**config.mk**
```make
export PLATFORM = asap7
export DESIGN_NAME = fifo_uart_tx
export DESIGN_NICKNAME = d
export VERILOG_FILES = /design/src/rtl/fifo_uart_tx.sv
export SDC_FILE = /design/constraint.sdc
export NUM_CORES = 1
export LEC_CHECK = 0
export BUFFER_PORTS_ARGS = -buffer_cell BUFx3_ASAP7_75t_R
export CORE_MARGIN = 2
export CORE_UTILIZATION = 40
export CORNER = WC
export CTS_CLUSTER_DIAMETER = 15
export CTS_CLUSTER_SIZE = 25
export DETAILED_ROUTE_END_ITERATION = 12
export GPL_TIMING_DRIVEN = 0
export MAX_ROUTING_LAYER = M5
export PLACE_DENSITY = 0.64
export SLEW_MARGIN = 25
export SYNTH_ARGS = -nofsm -noshare
export SYNTH_HDL_FRONTEND = slang
export SYNTH_SLANG_ARGS = --single-unit
```
**constraint.sdc**
```tcl
# times in ps, capacitances in fF
create_clock -name clk -period 480 [get_ports clk]
set_input_delay 72 -clock clk [delete_from_list [all_inputs] [get_ports clk]]
set_output_delay 72 -clock clk [all_outputs]
set_load 2 [all_outputs]
```
**src/rtl/fifo_uart_tx.sv**
```systemverilog
// Drains a normal-mode FIFO (1-clk read latency) and serialises each byte as an 8N1 frame on txd.
// Define UART_TX_PARITY_EN to insert an even-parity bit between data bit 7 and the stop bit.
module fifo_uart_tx #(
  parameter int CLK_FREQ = 50000000,
  parameter int BAUD     = 115200,
  parameter int BAUD_DIV = CLK_FREQ / BAUD
) (
  input  logic       clk,
  input  logic       rst_n,
  input  logic       rdempty,
  input  logic [7:0] q,
  output logic       rdreq,
  output logic       txd,
  output logic       ti,
  output logic       busy
);

  localparam int CW = (BAUD_DIV > 2) ? $clog2(BAUD_DIV) : 1;
  localparam logic [CW-1:0] CNT_MAX = CW'(BAUD_DIV - 1);

`ifdef UART_TX_PARITY_EN
  typedef enum logic [2:0] {IDLE, REQ, LOAD, START, DATA, PARITY, STOP} state_t;
`else
  typedef enum logic [2:0] {IDLE, REQ, LOAD, START, DATA, STOP} state_t;
`endif

  state_t        state, state_n;
  logic [CW-1:0] cnt, cnt_n;
  logic [2:0]    bit_idx, bit_idx_n;
  logic [7:0]    shift, shift_n;
  logic          rdreq_n, txd_n, ti_n;
  logic          bit_end;
`ifdef UART_TX_PARITY_EN
  logic          par, par_n;
`endif

  assign bit_end = (cnt == CNT_MAX);

  always_ff @(posedge clk or negedge rst_n) begin
    if (!rst_n) begin
      state   <= IDLE;
      cnt     <= '0;
      bit_idx <= '0;
      shift   <= '0;
      rdreq   <= 1'b0;
      txd     <= 1'b1;
      ti      <= 1'b1;
      busy    <= 1'b0;
`ifdef UART_TX_PARITY_EN
      par     <= 1'b0;
`endif
    end else begin
      state   <= state_n;
      cnt     <= cnt_n;
      bit_idx <= bit_idx_n;
      shift   <= shift_n;
      rdreq   <= rdreq_n;
      txd     <= txd_n;
      ti      <= ti_n;
      busy    <= ~ti_n;
`ifdef UART_TX_PARITY_EN
      par     <= par_n;
`endif
    end
  end

  // txd is loaded one bit ahead: each bit-end edge drives the value for the next line bit.
  always_comb begin
    state_n   = state;
    cnt_n     = '0;
    bit_idx_n = bit_idx;
    shift_n   = shift;
    rdreq_n   = 1'b0;
    txd_n     = txd;
`ifdef UART_TX_PARITY_EN
    par_n     = par;
`endif
    case (state)
      IDLE: begin
        txd_n = 1'b1;
        if (!rdempty) begin
          rdreq_n = 1'b1;
          state_n = REQ;
        end
      end
      REQ: state_n = LOAD;
      LOAD: begin
        shift_n = q;
`ifdef UART_TX_PARITY_EN
        par_n   = ^q;
`endif
        txd_n   = 1'b0;
        state_n = START;
      end
      START: begin
        cnt_n = bit_end ? '0 : cnt + CW'(1);
        if (bit_end) begin
          txd_n     = shift[0];
          bit_idx_n = '0;
          state_n   = DATA;
        end
      end
      DATA: begin
        cnt_n = bit_end ? '0 : cnt + CW'(1);
        if (bit_end) begin
          shift_n   = {1'b0, shift[7:1]};
          bit_idx_n = bit_idx + 3'd1;
          if (bit_idx == 3'd7) begin
`ifdef UART_TX_PARITY_EN
            txd_n   = par;
            state_n = PARITY;
`else
            txd_n   = 1'b1;
            state_n = STOP;
`endif
          end else begin
            txd_n = shift[1];
          end
        end
      end
`ifdef UART_TX_PARITY_EN
      PARITY: begin
        cnt_n = bit_end ? '0 : cnt + CW'(1);
        if (bit_end) begin
          txd_n   = 1'b1;
          state_n = STOP;
        end
      end
`endif
      STOP: begin
        cnt_n = bit_end ? '0 : cnt + CW'(1);
        txd_n = 1'b1;
        if (bit_end) state_n = IDLE;
      end
      default: begin
        txd_n   = 1'b1;
        state_n = IDLE;
      end
    endcase
    ti_n = (state_n == IDLE);
  end

endmodule

```
**asap7_excerpts/config.mk**
```make
# Some lines of asap7/config.mk
# A value set with ?= is a default, which the design's own settings replace.
export DONT_USE_CELLS          = *x1p*_ASAP7* *xp*_ASAP7*
export DONT_USE_CELLS          += SDF* ICG*
export IO_PLACER_H             ?= M4
export IO_PLACER_V             ?= M5
export PLACE_DENSITY ?= 0.60
export MIN_ROUTING_LAYER       ?= M2
export MIN_CLK_ROUTING_LAYER   ?= M4
export MAX_ROUTING_LAYER       ?= M7
```
**asap7_excerpts/tech.lef**
```lef
# Some lines of asap7/lef/asap7_tech_1x_201209.lef
LAYER M2
  TYPE ROUTING ;
  DIRECTION HORIZONTAL ;
  WIDTH 0.018 ;
  PITCH 0.045 0.036 ;
END M2
LAYER M3
  TYPE ROUTING ;
  DIRECTION VERTICAL ;
  PITCH 0.036 ;
  WIDTH 0.018 ;
END M3
LAYER M4
  TYPE ROUTING ;
  DIRECTION HORIZONTAL ;
  PITCH 0.048 ;
  WIDTH 0.024 ;
END M4
LAYER M5
  TYPE ROUTING ;
  DIRECTION VERTICAL ;
  PITCH 0.048 ;
  WIDTH 0.024 ;
END M5
LAYER M6
  TYPE ROUTING ;
  DIRECTION HORIZONTAL ;
  PITCH 0.064 ;
  WIDTH 0.032 ;
END M6
LAYER M7
  TYPE ROUTING ;
  DIRECTION VERTICAL ;
  PITCH 0.064 ;
  WIDTH 0.032 ;
  TYPE ROUTING ;
  DIRECTION VERTICAL ;
END M7
# Some lines of asap7/lef/asap7sc7p5t_28_R_1x_220121a.lef
SITE asap7sc7p5t
  CLASS CORE ;
  SIZE 0.054 BY 0.270 ;
END asap7sc7p5t
```
**asap7_excerpts/setRC.tcl**
```tcl
# Some lines of asap7/setRC.tcl
# kohm/um and fF/um, for estimates until the routed wires are extracted.
set_layer_rc -layer M2 -resistance 4.62311E-02 -capacitance 1.84542E-01
set_layer_rc -layer M3 -resistance 3.63251E-02 -capacitance 1.53955E-01
set_layer_rc -layer M4 -resistance 2.03083E-02 -capacitance 1.89434E-01
set_layer_rc -layer M5 -resistance 1.93005E-02 -capacitance 1.71593E-01
set_layer_rc -layer M6 -resistance 1.18619E-02 -capacitance 1.76146E-01
set_layer_rc -layer M7 -resistance 1.25311E-02 -capacitance 1.47030E-01
set_wire_rc -signal -resistance 3.23151E-02 -capacitance 1.73323E-01
set_wire_rc -clock -resistance 5.13971E-02 -capacitance 1.44549E-01
```
**asap7_excerpts/cells.lib**
```liberty
/* Excerpt of the cell library that the flow read, with its values unchanged. Cells: for some kinds
   of gate, the type with the most instances after synthesis (run 1). It also covers part of the
   worst setup path after layout (run 1). Delay tables are given for some arcs of that path. Units
   and nominal conditions, the same in each file, are given once. Other cells, attributes and tables
   are omitted. */
/* asap7/lib/NLDM/asap7sc7p5t_INVBUF_RVT_SS_nldm_220122.lib.gz */
library (asap7sc7p5t_INVBUF_RVT_SS_nldm_211120) {
  delay_model : table_lookup;
  capacitive_load_unit (1,ff);
  leakage_power_unit : "1pW";
  time_unit : "1ps";
  voltage_unit : "1V";
  nom_temperature : 100;
  nom_voltage : 0.63;
  operating_conditions (PVT_0P63V_100C) {
    process : 1;
    temperature : 100;
    voltage : 0.63;
  }
  cell (INVx1_ASAP7_75t_R) {
    area : 0.04374;
    leakage_power () {
      value : 707.158;
    }
    pin (Y) {
      direction : output;
      function : "!A";
      max_capacitance : 46.08;
    }
    pin (A) {
      direction : input;
      capacitance : 0.578766;
    }
  }
}
/* asap7/lib/NLDM/asap7sc7p5t_OA_RVT_SS_nldm_211120.lib.gz */
library (asap7sc7p5t_OA_RVT_SS_nldm_211120) {
  cell (OA21x2_ASAP7_75t_R) {
    area : 0.10206;
    leakage_power () {
      value : 2495.68;
    }
    pin (Y) {
      direction : output;
      function : "(A1 * B) + (A2 * B)";
      max_capacitance : 92.16;
    }
    pin (A1) {
      direction : input;
      capacitance : 0.513005;
    }
    pin (A2) {
      direction : input;
      capacitance : 0.542924;
    }
    pin (B) {
      direction : input;
      capacitance : 0.531608;
    }
  }
}
/* asap7/lib/NLDM/asap7sc7p5t_SEQ_RVT_SS_nldm_220123.lib */
library (asap7sc7p5t_SEQ_RVT_SS_nldm_220123) {
  cell (DFFASRHQNx1_ASAP7_75t_R) {
    area : 0.37908;
    leakage_power () {
      value : 4004.39;
    }
    pin (QN) {
      direction : output;
      function : "IQN";
      max_capacitance : 46.08;
    }
    pin (CLK) {
      direction : input;
      capacitance : 0.433982;
    }
    pin (D) {
      direction : input;
      capacitance : 0.527811;
    }
    pin (RESETN) {
      direction : input;
      capacitance : 0.704025;
    }
    pin (SETN) {
      direction : input;
      capacitance : 1.02641;
    }
    ff (IQN,IQNN) {
      clear : "!SETN";
      clocked_on : "CLK";
      next_state : "!D";
      preset : "!RESETN";
    }
  }
}
/* asap7/lib/NLDM/asap7sc7p5t_SIMPLE_RVT_SS_nldm_211120.lib.gz */
library (asap7sc7p5t_SIMPLE_RVT_SS_nldm_211120) {
  lu_table_template (delay_template_7x7_x1) {
    variable_1 : input_net_transition;
    variable_2 : total_output_net_capacitance;
  }
  cell (AND2x2_ASAP7_75t_R) {
    area : 0.08748;
    pin (Y) {
      direction : output;
      function : "(A * B)";
      max_capacitance : 92.16;
      timing () {
        related_pin : "B";
        timing_sense : positive_unate;
        timing_type : combinational;
        cell_rise (delay_template_7x7_x1) {
          index_1 ("5, 10, 20, 40, 80, 160, 320");
          index_2 ("1.44, 2.88, 5.76, 11.52, 23.04, 46.08, 92.16");
          values ( \
            "27.9971, 33.6814, 43.6938, 62.556, 99.6417, 173.513, 321.044", \
            "29.6422, 35.3243, 45.3045, 64.2141, 101.282, 175.126, 322.664", \
            "32.8624, 38.5289, 48.544, 67.4141, 104.511, 178.392, 325.949", \
            "39.1545, 44.7979, 54.791, 73.6516, 110.788, 184.788, 332.309", \
            "48.3686, 54.1786, 64.3634, 83.3068, 120.4, 194.307, 341.884", \
            "61.0362, 67.081, 77.093, 96.362, 133.583, 207.427, 354.98", \
            "77.367, 84.0879, 94.6544, 113.627, 150.68, 225.064, 372.528" \
          );
        }
      }
    }
    pin (A) {
      direction : input;
      capacitance : 0.447496;
    }
    pin (B) {
      direction : input;
      capacitance : 0.490388;
    }
  }
  cell (NAND2x1_ASAP7_75t_R) {
    area : 0.08748;
    leakage_power () {
      value : 1019.9;
    }
    pin (Y) {
      direction : output;
      function : "(!A) + (!B)";
      max_capacitance : 46.08;
    }
    pin (A) {
      direction : input;
      capacitance : 0.924899;
    }
    pin (B) {
      direction : input;
      capacitance : 0.924444;
    }
  }
  cell (OR2x2_ASAP7_75t_R) {
    area : 0.08748;
    pin (Y) {
      direction : output;
      function : "(A) + (B)";
      max_capacitance : 92.16;
      timing () {
        related_pin : "B";
        timing_sense : positive_unate;
        timing_type : combinational;
        cell_fall (delay_template_7x7_x1) {
          index_1 ("5, 10, 20, 40, 80, 160, 320");
          index_2 ("1.44, 2.88, 5.76, 11.52, 23.04, 46.08, 92.16");
          values ( \
            "34.7275, 39.9326, 48.5445, 63.5951, 92.0088, 148.013, 259.644", \
            "35.9717, 41.1937, 49.8034, 64.8681, 93.2879, 149.302, 260.933", \
            "38.7949, 44.0292, 52.6406, 67.7275, 96.1593, 152.161, 263.814", \
            "45.0362, 50.2291, 58.7949, 73.7992, 102.232, 158.231, 269.898", \
            "54.9314, 60.3567, 69.2034, 84.3822, 112.741, 168.696, 280.325", \
            "68.0099, 73.7412, 82.8681, 98.4139, 127.151, 182.829, 294.345", \
            "84.452, 90.7767, 100.509, 116.217, 145.016, 201.208, 313.146" \
          );
        }
      }
    }
    pin (A) {
      direction : input;
      capacitance : 0.473034;
    }
    pin (B) {
      direction : input;
      capacitance : 0.486821;
    }
  }
}
```
[Use of the excerpt's cells after synthesis (run 1)]
Cells by type
  DFFASRHQNx1: number 27, total area 10.235 µm²
  NAND2x1: number 18, total area 1.575 µm²
  OA21x2: number 17, total area 1.735 µm²
  INVx1: number 14, total area 0.612 µm²
  AND2x2: number 6, total area 0.525 µm²
  OR2x2: number 3, total area 0.262 µm²
  types not in the excerpt (20): number 68, total area 6.896 µm²
  all cells: number 153, total area 21.841 µm²

[Cell delays on the worst setup path of the routed design (run 1)]
With extracted wires. A load is pins plus wire; the timer also models wire resistance, so a delay can differ from the table's value at that load.
Start of the path
  path type: register -> register
  clock arrival at the launching flip-flop: 74.9 ps
Arcs
  DFFASRHQNx1: timing arc CLK -> QN, edge in and out rise -> fall, wire delay to the input 0.0 ps, input transition 69.5 ps, fanout 7, output load 4.86 fF, cell delay 138.3 ps, arrival at the output 213.1 ps
  OR4x1: timing arc B -> Y, edge in and out fall -> fall, wire delay to the input 0.7 ps, input transition 83.0 ps, fanout 5, output load 3.73 fF, cell delay 90.0 ps, arrival at the output 303.9 ps
  OR4x1: timing arc D -> Y, edge in and out fall -> fall, wire delay to the input 0.2 ps, input transition 55.1 ps, fanout 3, output load 2.43 fF, cell delay 78.1 ps, arrival at the output 382.2 ps
  OR2x2: timing arc B -> Y, edge in and out fall -> fall, wire delay to the input 0.2 ps, input transition 41.3 ps, fanout 2, output load 1.89 fF, cell delay 46.9 ps, arrival at the output 429.3 ps
  XOR2x2: timing arc B -> Y, edge in and out fall -> rise, wire delay to the input 0.3 ps, input transition 20.9 ps, fanout 1, output load 0.63 fF, cell delay 50.2 ps, arrival at the output 479.8 ps
  AND2x2: timing arc B -> Y, edge in and out rise -> rise, wire delay to the input 0.1 ps, input transition 14.4 ps, fanout 1, output load 0.68 fF, cell delay 28.1 ps, arrival at the output 507.9 ps
End of the path
  arrival time: 508.0 ps
  required time: 532.1 ps
  path slack: 24.1 ps

==> metrics.cfg, run 1 <==
[sta]
min_period_ps=456
setup_tns_ps=0
fin_skew_ps=7.69
finalHoldViolations=0
relSlewSlack_pct=60.5
finalCritPeriodShare_pct=95.0
rsz0062_at_grt=false
finalSetupViolCount=0
drv_slew=0
fmax_ghz=2.19
tightest_slew_ps=126

[global_route]
gr-usage-m3_pct=7.87
use_m2_pct=8.60
grt_pass1_wl_um=654
m4_usage_pct=1.05
busiest_layer=M2
grt_usage_pct=5.05
grt_max_degree=28
grt_overflow_total=0
grt_pass1_vias=1458

[route]
vias_per_cell=6.04
wl_m2_um=157
vias=1511
routed_wl_um=399
drc=0
drt_iter0_drc=31
m4WireLength_um=28
ant_nets=0
wl_m3_um=198
detail_route.wl_per_cell_um=1.60
firstDrtPassIters=3

[layout]
fin_cells=250
layout_common_cells=DFFASRHQNx1, TIEHIx1, NAND2x1
syn2layout_area_growth_pct=19.4
n_antenna_cell=0
nNetsFinal=210
post_route_cells_drive_above_1_share_pct=31.8

[clock_network]
clkTransAtPathRegs_ps=70
cts.sinks=27
root_buffer=BUFx2
clkLatencyLatePin_ps=75
clock_path_buffers=2
post_cts_resize_count=0
cts_max_level=1
cts_setup_buffers=0
numCtsBuffers=3
cts_tree=done

[placed_design]
gp_congestion=0.611
dp.cells=245
dpl.hpwl_um=298
io_buffer_count=14

[power_and_ir_drop]
p_int_uw=82.5
power_frac_seq_pct=55.3
pwr-share-clk_pct=18.0
leakagePower_uw=0.253
p_switching_uw=38.8
power.density_nw_per_um2=4660
ir_drop_mv=1.00
p_comb_share_pct=26.6
netSwitchingFraction_pct=31.9

[synthesis]
syn_area_per_cell_um2=0.143
synth-simple-area-share_pct=23.9
synthDistinctLibCells=26
netlist_area_um2=21.8
synthXorXnorAreaFrac_pct=2.20
seq_area_frac_synth_pct=46.9
synthCells=153
synth-seq-cells=27
synthAdderAreaFrac_pct=0.601
synth_comb_area_leader=simple AND/OR/NAND/NOR gates
synth_compound_area_share_pct=20.3
synth_warnings=1

[critical_path]
criticalPathCategory=reg2reg
cp-end-kind=register
crit_arrival_ps=508
crit_fanout=7
cp.required_ps=532
cp-start-kind=register

[floorplanning]
die_h_um=11.4
rows=26
core_um2=51.2
io_pins=15
die_area_um2=130
die_x_um=11.4
start_util_pct=42.7

[job]
maxCapViolations=0

[status]
status=completed

[worst_hold_path]
min_path_type=in2reg

==> cell families after synthesis <==
kind of cell / count (synthesis)
AO/OA/AOI/OAI: 40
XOR/XNOR: 3
adder cells (fa/ha/maj): 1
buffers and inverters: 23
flip-flops: 27
other: 1
AND/OR/NAND/NOR: 58
==> sequential cells by signal, summed over array words and instances, names as in the netlist <==
| signal | flops |
|---|---|
| txd | 1 |
| cnt | 9 |
| state | 3 |
| busy | 1 |
| bit_idx | 3 |
| ti | 1 |
| rdreq | 1 |
| shift | 8 |
==> worst max-delay path, stage by stage, from the launching register on <==
cell and delay, ps:
DFFASRHQNx1 138, OR4x1 90, OR4x1 78, OR2x2 47
XOR2x2 50, AND2x2 28
==> power groups by stage <==
stage / Sequential [uW] / Clock (uW) / Combinational, uW
6_report: 67.3 / 21.9 / 32.4
4_1_cts: 67.4 / 22.3 / 32.3
5_1_grt: 68.4 / 24.1 / 34.0
3_3_place_gp: 68.3 / 0 / 31.8
2_1_floorplan: 67.3 / 0 / 27.3
3_5_place_dp: 68.6 / 0 / 32.1
==> metal layers <==
layer	up-vias	part of all wire, %
M1	588	-
M2	848	39
M5	0	3.5
M6	0	0
M7	-	0
M3	65	50
M4	10	7.0
==> final timing paths <==
kind                            depth (start not counted)                  from                      to  slack, ps
worst max register to register                          5      cnt[0]$_DFF_PN0_        cnt[8]$_DFF_PN0_         24
worst min-delay path                                    3               rdempty         rdreq$_DFF_PN0_         15
max in group asynchronous                               2                 rst_n         txd$_DFFE_PN1P_        389
worst max-delay path                                    5      cnt[0]$_DFF_PN0_        cnt[8]$_DFF_PN0_         24
worst min register to register                          2  shift[2]$_DFFE_PN0P_    shift[2]$_DFFE_PN0P_        105
min in group asynchronous                               2                 rst_n  bit_idx[0]$_DFFE_PN0P_         19
==> per-stage QoR <==
stage	setup WS [ps]	utilization [%]	total power (uW)	area [um2]	hold slack (ps)
finish	24.1	51.0	122	26.1	15.0
CTS	23.4	51.0	122	26.1	13.6
global placement	42.3	50.3	100	25.7	95.9
detailed placement	35.1	50.3	101	25.7	96.7
floorplan	56.3	-	94.6	23.0	29.2
global route	13.3	51.0	127	26.1	9.08
==> area by class of cell <==
type,count,area (um2)
Buffer,9,0.685
Clock buffer,4,0.292
Fill cell,281,25.1
Inverter,14,0.612
Multi-Input combinational cell,102,10.3
Sequential cell,27,10.2
Tap cell,52,1.52
Tie cell,27,1.18
Timing Repair Buffer,15,1.30
==> timing repair <==
action / CTS / global route
hold buffers: 1 / 0
setup endpoints to repair: 0 / 0
endpoints found under the hold margin: 25 / 0
==> cells in the mapped netlist <==
cell type    instances  area share, %
AND2x2               6            2.4
AND3x1              12            4.8
AND4x1               3            1.4
AO211x2              1            1.1
AO21x1              10            4.0
AO221x1              2            1.3
AO22x2               1           0.67
AO32x1               2            1.1
AOI21x1              1           0.53
BUFx2                7            2.3
BUFx3                2           0.80
DFFASRHQNx1         27             47
INVx1               14            2.8
MAJx2                1           0.60
NAND2x1             18            7.2
NOR2x1               4            1.6
OA211x2              2            1.1
OA21x2              17            7.9
OA31x2               1            1.0
OAI21x1              3            1.6
OR2x2                3            1.2
OR3x1                7            2.8
OR4x1                3            1.4
OR5x1                2            1.1
TIEHIx1              1           0.20
XOR2x2               3            2.2
Power figures use the tool's default switching activity.
==> run 2, diff against run 1 <==
Settings changed: PLACE_DENSITY 0.64 to 0.66.
Clock period 480 ps to 410 ps, I/O delays scaled along.
==> metrics.cfg, run 2 (synthesis results as in run 1) <==
[status]
status=completed

[placed_design]
dpl.hpwl_um=294
io_buffer_count=14
dpl_cell_area_um2=25.7
gp_congestion=0.605
dp.cells=245
pre_cts_ws_ps=-29.6

[critical_path]
crit_buf_inv=0
slowest_delay_ps=117
critPathSlowestCell=DFFASRHQNx1
criticalPathCategory=reg2reg
cp-start-kind=register
cp-end-kind=register
crit_family=simple AND/OR/NAND/NOR gates
crit_arrival_ps=454
crit_fanout=3
cp_common_cell=OR4x1
cp.required_ps=462
timing.critical_path.cells=OR4x1 -> OR4x1 -> OR2x2 -> XOR2x2 -> AND2x2

[sta]
setup_tns_ps=0
relSlewSlack_pct=60.8
setup_ws_ps=8.21
rsz0062_at_grt=true
fin_skew_ps=7.47
fmax_ghz=2.49
tightest_slew_ps=126
drv_slew=0
finalHoldViolations=0
min_period_ps=402
finalSetupViolCount=0
finalCritPeriodShare_pct=98.0

[clock_network]
cts_max_level=1
clkLatencyLatePin_ps=76
numCtsBuffers=3
cts.sinks=27
clkTransAtPathRegs_ps=69
root_buffer=BUFx2
clock_path_buffers=2
cts_tree=done

[power_and_ir_drop]
power_frac_seq_pct=48.3
p_switching_uw=49.1
netSwitchingFraction_pct=31.9
ir_drop_mv=1.41
pwr-share-clk_pct=16.6
p_int_uw=105
leakagePower_uw=0.281
p_comb_share_pct=35.0
power.density_nw_per_um2=5590

[global_route]
grt_overflow_total=0
grt_pass1_vias=1557
grt_max_degree=28
grt_usage_pct=5.41
grt_pass1_wl_um=694

[route]
detail_route.wl_per_cell_um=1.59
ant_nets=0
vias_per_cell=5.98
firstDrtPassIters=2
routed_wl_um=425
drt_iter0_drc=19
vias=1603
drc=0

[job]
maxCapViolations=0

[floorplanning]
rows=26
die_h_um=11.4
io_pins=15
die_area_um2=130
start_util_pct=42.7
core_um2=51.2
die_x_um=11.4

[layout]
syn2layout_area_growth_pct=26.2
seqCellArea_um2=10.2
n_antenna_cell=0
nFillCells=276
regMostFlops=cnt
multi_input_area_um2=10.3
reg_top3=cnt x9, shift x8
nNetsFinal=228
post_route_cells_drive_above_1_share_pct=38.9
layout_common_cells=BUFx2, DFFASRHQNx1, TIEHIx1
final_cell_area_um2=27.6
final_common_cell=BUFx2
largest_register_ffs=9
fin_cells=268

[worst_hold_path]
min_path_type=in2reg

## run 2: changes by cell type in the layout (fill, tap and decap cells not counted)
cell    previous run  this run
AO21x1            10         9
AO21x2             0         1
BUFx2             12        28
BUFx3             16        17
BUFx6f             0         1
INVx1             14        13
INVx2              0         1
NOR2x1             4         3
NOR2x2             0         1
## run 2: layout make-up
type	instances	area share, %
multi-input combinational	102	37.5
sequential	27	37.1
timing repair buffer	33	9.52
tap	52	5.50
tie	27	4.28
buffer	9	2.75
inverter	14	2.27
clock buffer	4	1.06
## run 2: worst reg2reg max path, delay by kind of cell, from the launching register on
family / cells / stage delay (ps)
xor+xnor: 1 / 50
simple gates: 4 / 213
flops: 1 / 117
## run 2: per-stage QoR
stage | hold WS [ps] | util (%) | power, uW
after floorplan | 18.7 | - | 111
after global placement | 85.9 | 50.3 | 117
after detailed placement | 85.8 | 50.3 | 118
after CTS | 2.86 | 52.8 | 148
after global routing | 1.32 | 53.9 | 160
final | 5.98 | 53.9 | 154
## run 2: repair_timing
action | CTS | global route
pin swaps | 5 | 2
endpoints found under the hold margin | 25 | 0
endpoints found under the setup margin | 14 | 10
setup buffers | 11 | 7
gates resized for setup | 3 | 2
hold buffers | 1 | 0
## run 2: metal layers
layer  up-vias  routed length (um)  global-route usage (%)
M1         624                   -                       -
M2         898                 160                    8.70
M3          65                 218                    8.64
M4          16                  23                   0.951
M5           0                  22                    1.86
M6           0                   0                       -
M7           -                   0                       -
## run 2: worst paths after layout
kind,startpoint,endpoint,slack [ps],cells past startpoint
worst max-delay path,cnt[1]$_DFF_PN0_,cnt[8]$_DFF_PN0_,8,5
worst min-delay path,rdempty,rdreq$_DFF_PN0_,6,3
worst max register to register,cnt[1]$_DFF_PN0_,cnt[8]$_DFF_PN0_,8,5
worst min register to register,shift[0]$_DFFE_PN0P_,shift[0]$_DFFE_PN0P_,101,2
max in group asynchronous,rst_n,ti$_DFF_PN1_,328,2
min in group asynchronous,rst_n,shift[1]$_DFFE_PN0P_,8,2
## run 2: power by group through the flow
stage	combinational, uW	sequential (uW)	clock, uW
floorplan	31.9	78.8	0
global placement	37.1	79.9	0
detailed placement	37.7	80.3	0
CTS	46.3	75.6	26.1
global route	56.5	75.3	27.8
finish	54.0	74.5	25.7
==> run 3, diff against run 2 <==
Settings changed: GPL_ROUTABILITY_DRIVEN set to 0, SETUP_SLACK_MARGIN set to 50.0.
==> metrics.cfg, run 3 (synthesis results as in run 1) <==
[status]
status=completed

[placed_design]
io_buffer_count=14
dpl.hpwl_um=299

[layout]
reg_top3=cnt x9, shift x8
largest_register_ffs=9
post_route_cells_drive_above_1_share_pct=41.8
syn2layout_area_growth_pct=31.0
layout_common_cells=DFFASRHQNx1, TIEHIx1, BUFx3
n_antenna_cell=0
regMostFlops=cnt
nNetsFinal=232

[clock_network]
clkTransAtPathRegs_ps=67
cts_tree=done
root_buffer=BUFx2
clock_path_buffers=2
cts_max_level=1
cts.sinks=27
numCtsBuffers=3
clkLatencyLatePin_ps=75

[route]
ant_nets=0
detail_route.wl_per_cell_um=1.54
vias=1622
routed_wl_um=420
vias_per_cell=5.96
drc=0
drt_iter0_drc=48
firstDrtPassIters=4

[sta]
min_period_ps=402
fin_hold_ws_ps=9.67
fmax_ghz=2.49
drv_slew=0
tightest_slew_ps=128
rsz0062_at_grt=true
relSlewSlack_pct=60.1
finalSetupViolCount=0
finalCritPeriodShare_pct=98.0
finalHoldViolations=0
fin_skew_ps=7.42

[critical_path]
crit_family=simple AND/OR/NAND/NOR gates
criticalPathCategory=reg2reg
cp.required_ps=461
crit_fanout=3
slowest_delay_ps=121
crit_arrival_ps=453
cp_common_cell=OR4x1
cp-end-kind=register
crit_buf_inv=0
critPathSlowestCell=DFFASRHQNx1
cp-start-kind=register
timing.critical_path.cells=OR4x1 -> OR4x1 -> OR2x2 -> XOR2x2 -> AND2x2

[floorplanning]
rows=26
die_h_um=11.4
start_util_pct=42.7
io_pins=15
die_x_um=11.4
die_area_um2=130
core_um2=51.2

[global_route]
grt_usage_pct=5.47
grt_pass1_wl_um=698
grt_overflow_total=0
grt_max_degree=28
grt_pass1_vias=1562

[power_and_ir_drop]
leakagePower_uw=0.319
ir_drop_mv=1.30
p_total_uw=151
power.density_nw_per_um2=5290

[worst_hold_path]
min_path_type=in2async

[job]
maxCapViolations=0

-- run 3: cell count changes in the layout (fill, tap and decap cells not counted), sizes merged --
cell,before,now
BUF,46,50
-- run 3: layer usage --
layer  vias up  wire, um  GRT usage [%]
M4          17        30          0.983
M3          84       217           8.69
M7           -         0              -
M2         889       151           8.95
M5           0        21           1.76
M6           0         0              -
M1         632         -              -
-- run 3: through the flow --
step | cell area, um2 | TNS [ps] | util (%) | setup WS [ps] | std cells
2_1_floorplan | 23.2 | -8.52 | - | -8.52 | 179
3_3_place_gp | 25.9 | -38.4 | 50.6 | -23.6 | 245
3_5_place_dp | 25.9 | -54.1 | 50.6 | -28.9 | 245
4_1_cts | 27.9 | 0 | 54.6 | 4.42 | 266
5_1_grt | 28.6 | 0 | 55.9 | 1.97 | 272
6_report | 28.6 | 0 | 55.9 | 8.25 | 272
-- run 3: where the power goes --
group	total, uW	switching, uW	internal [uW]
clock	25.1	17.3	7.78
combinational	51.7	21.4	30.1
sequential	74.6	9.19	65.3
total	151	47.9	103
-- run 3: worst reg2reg max path: cells and delay by family (launching register included) --
family / cells / stage delay [ps]
flops: 1 / 121
simple gates: 4 / 208
xor+xnor: 1 / 49
-- run 3: worst paths after layout --
kind	start	endpoint	slack, ps	depth (start not counted)
worst max-delay path	cnt[3]$_DFF_PN0_	cnt[8]$_DFF_PN0_	8	5
min in group clk	rdempty	rdreq$_DFF_PN0_	29	4
max in group asynchronous	rst_n	ti$_DFF_PN1_	328	2
worst min-delay path	rst_n	bit_idx[0]$_DFFE_PN0P_	10	2
worst min register to register	shift[0]$_DFFE_PN0P_	shift[0]$_DFFE_PN0P_	101	2
worst max register to register	cnt[3]$_DFF_PN0_	cnt[8]$_DFF_PN0_	8	5
-- run 3: timing repair --
action | CTS | global route
hold endpoints to repair | 25 | 1
resized for setup | 11 | 7
setup endpoints to repair | 20 | 23
hold buffers | 1 | 1
pin swaps | 7 | 3
setup buffers | 16 | 5
-- run 3: area by class of cell --
cell class,instances,area (um2)
Clock buffer,4,0.292
Tie cell,27,1.18
Inverter,14,0.642
Buffer,9,0.875
Sequential cell,27,10.2
Timing Repair Buffer,37,3.27
Tap cell,52,1.52
Multi-Input combinational cell,102,10.6
Fill cell,287,22.6
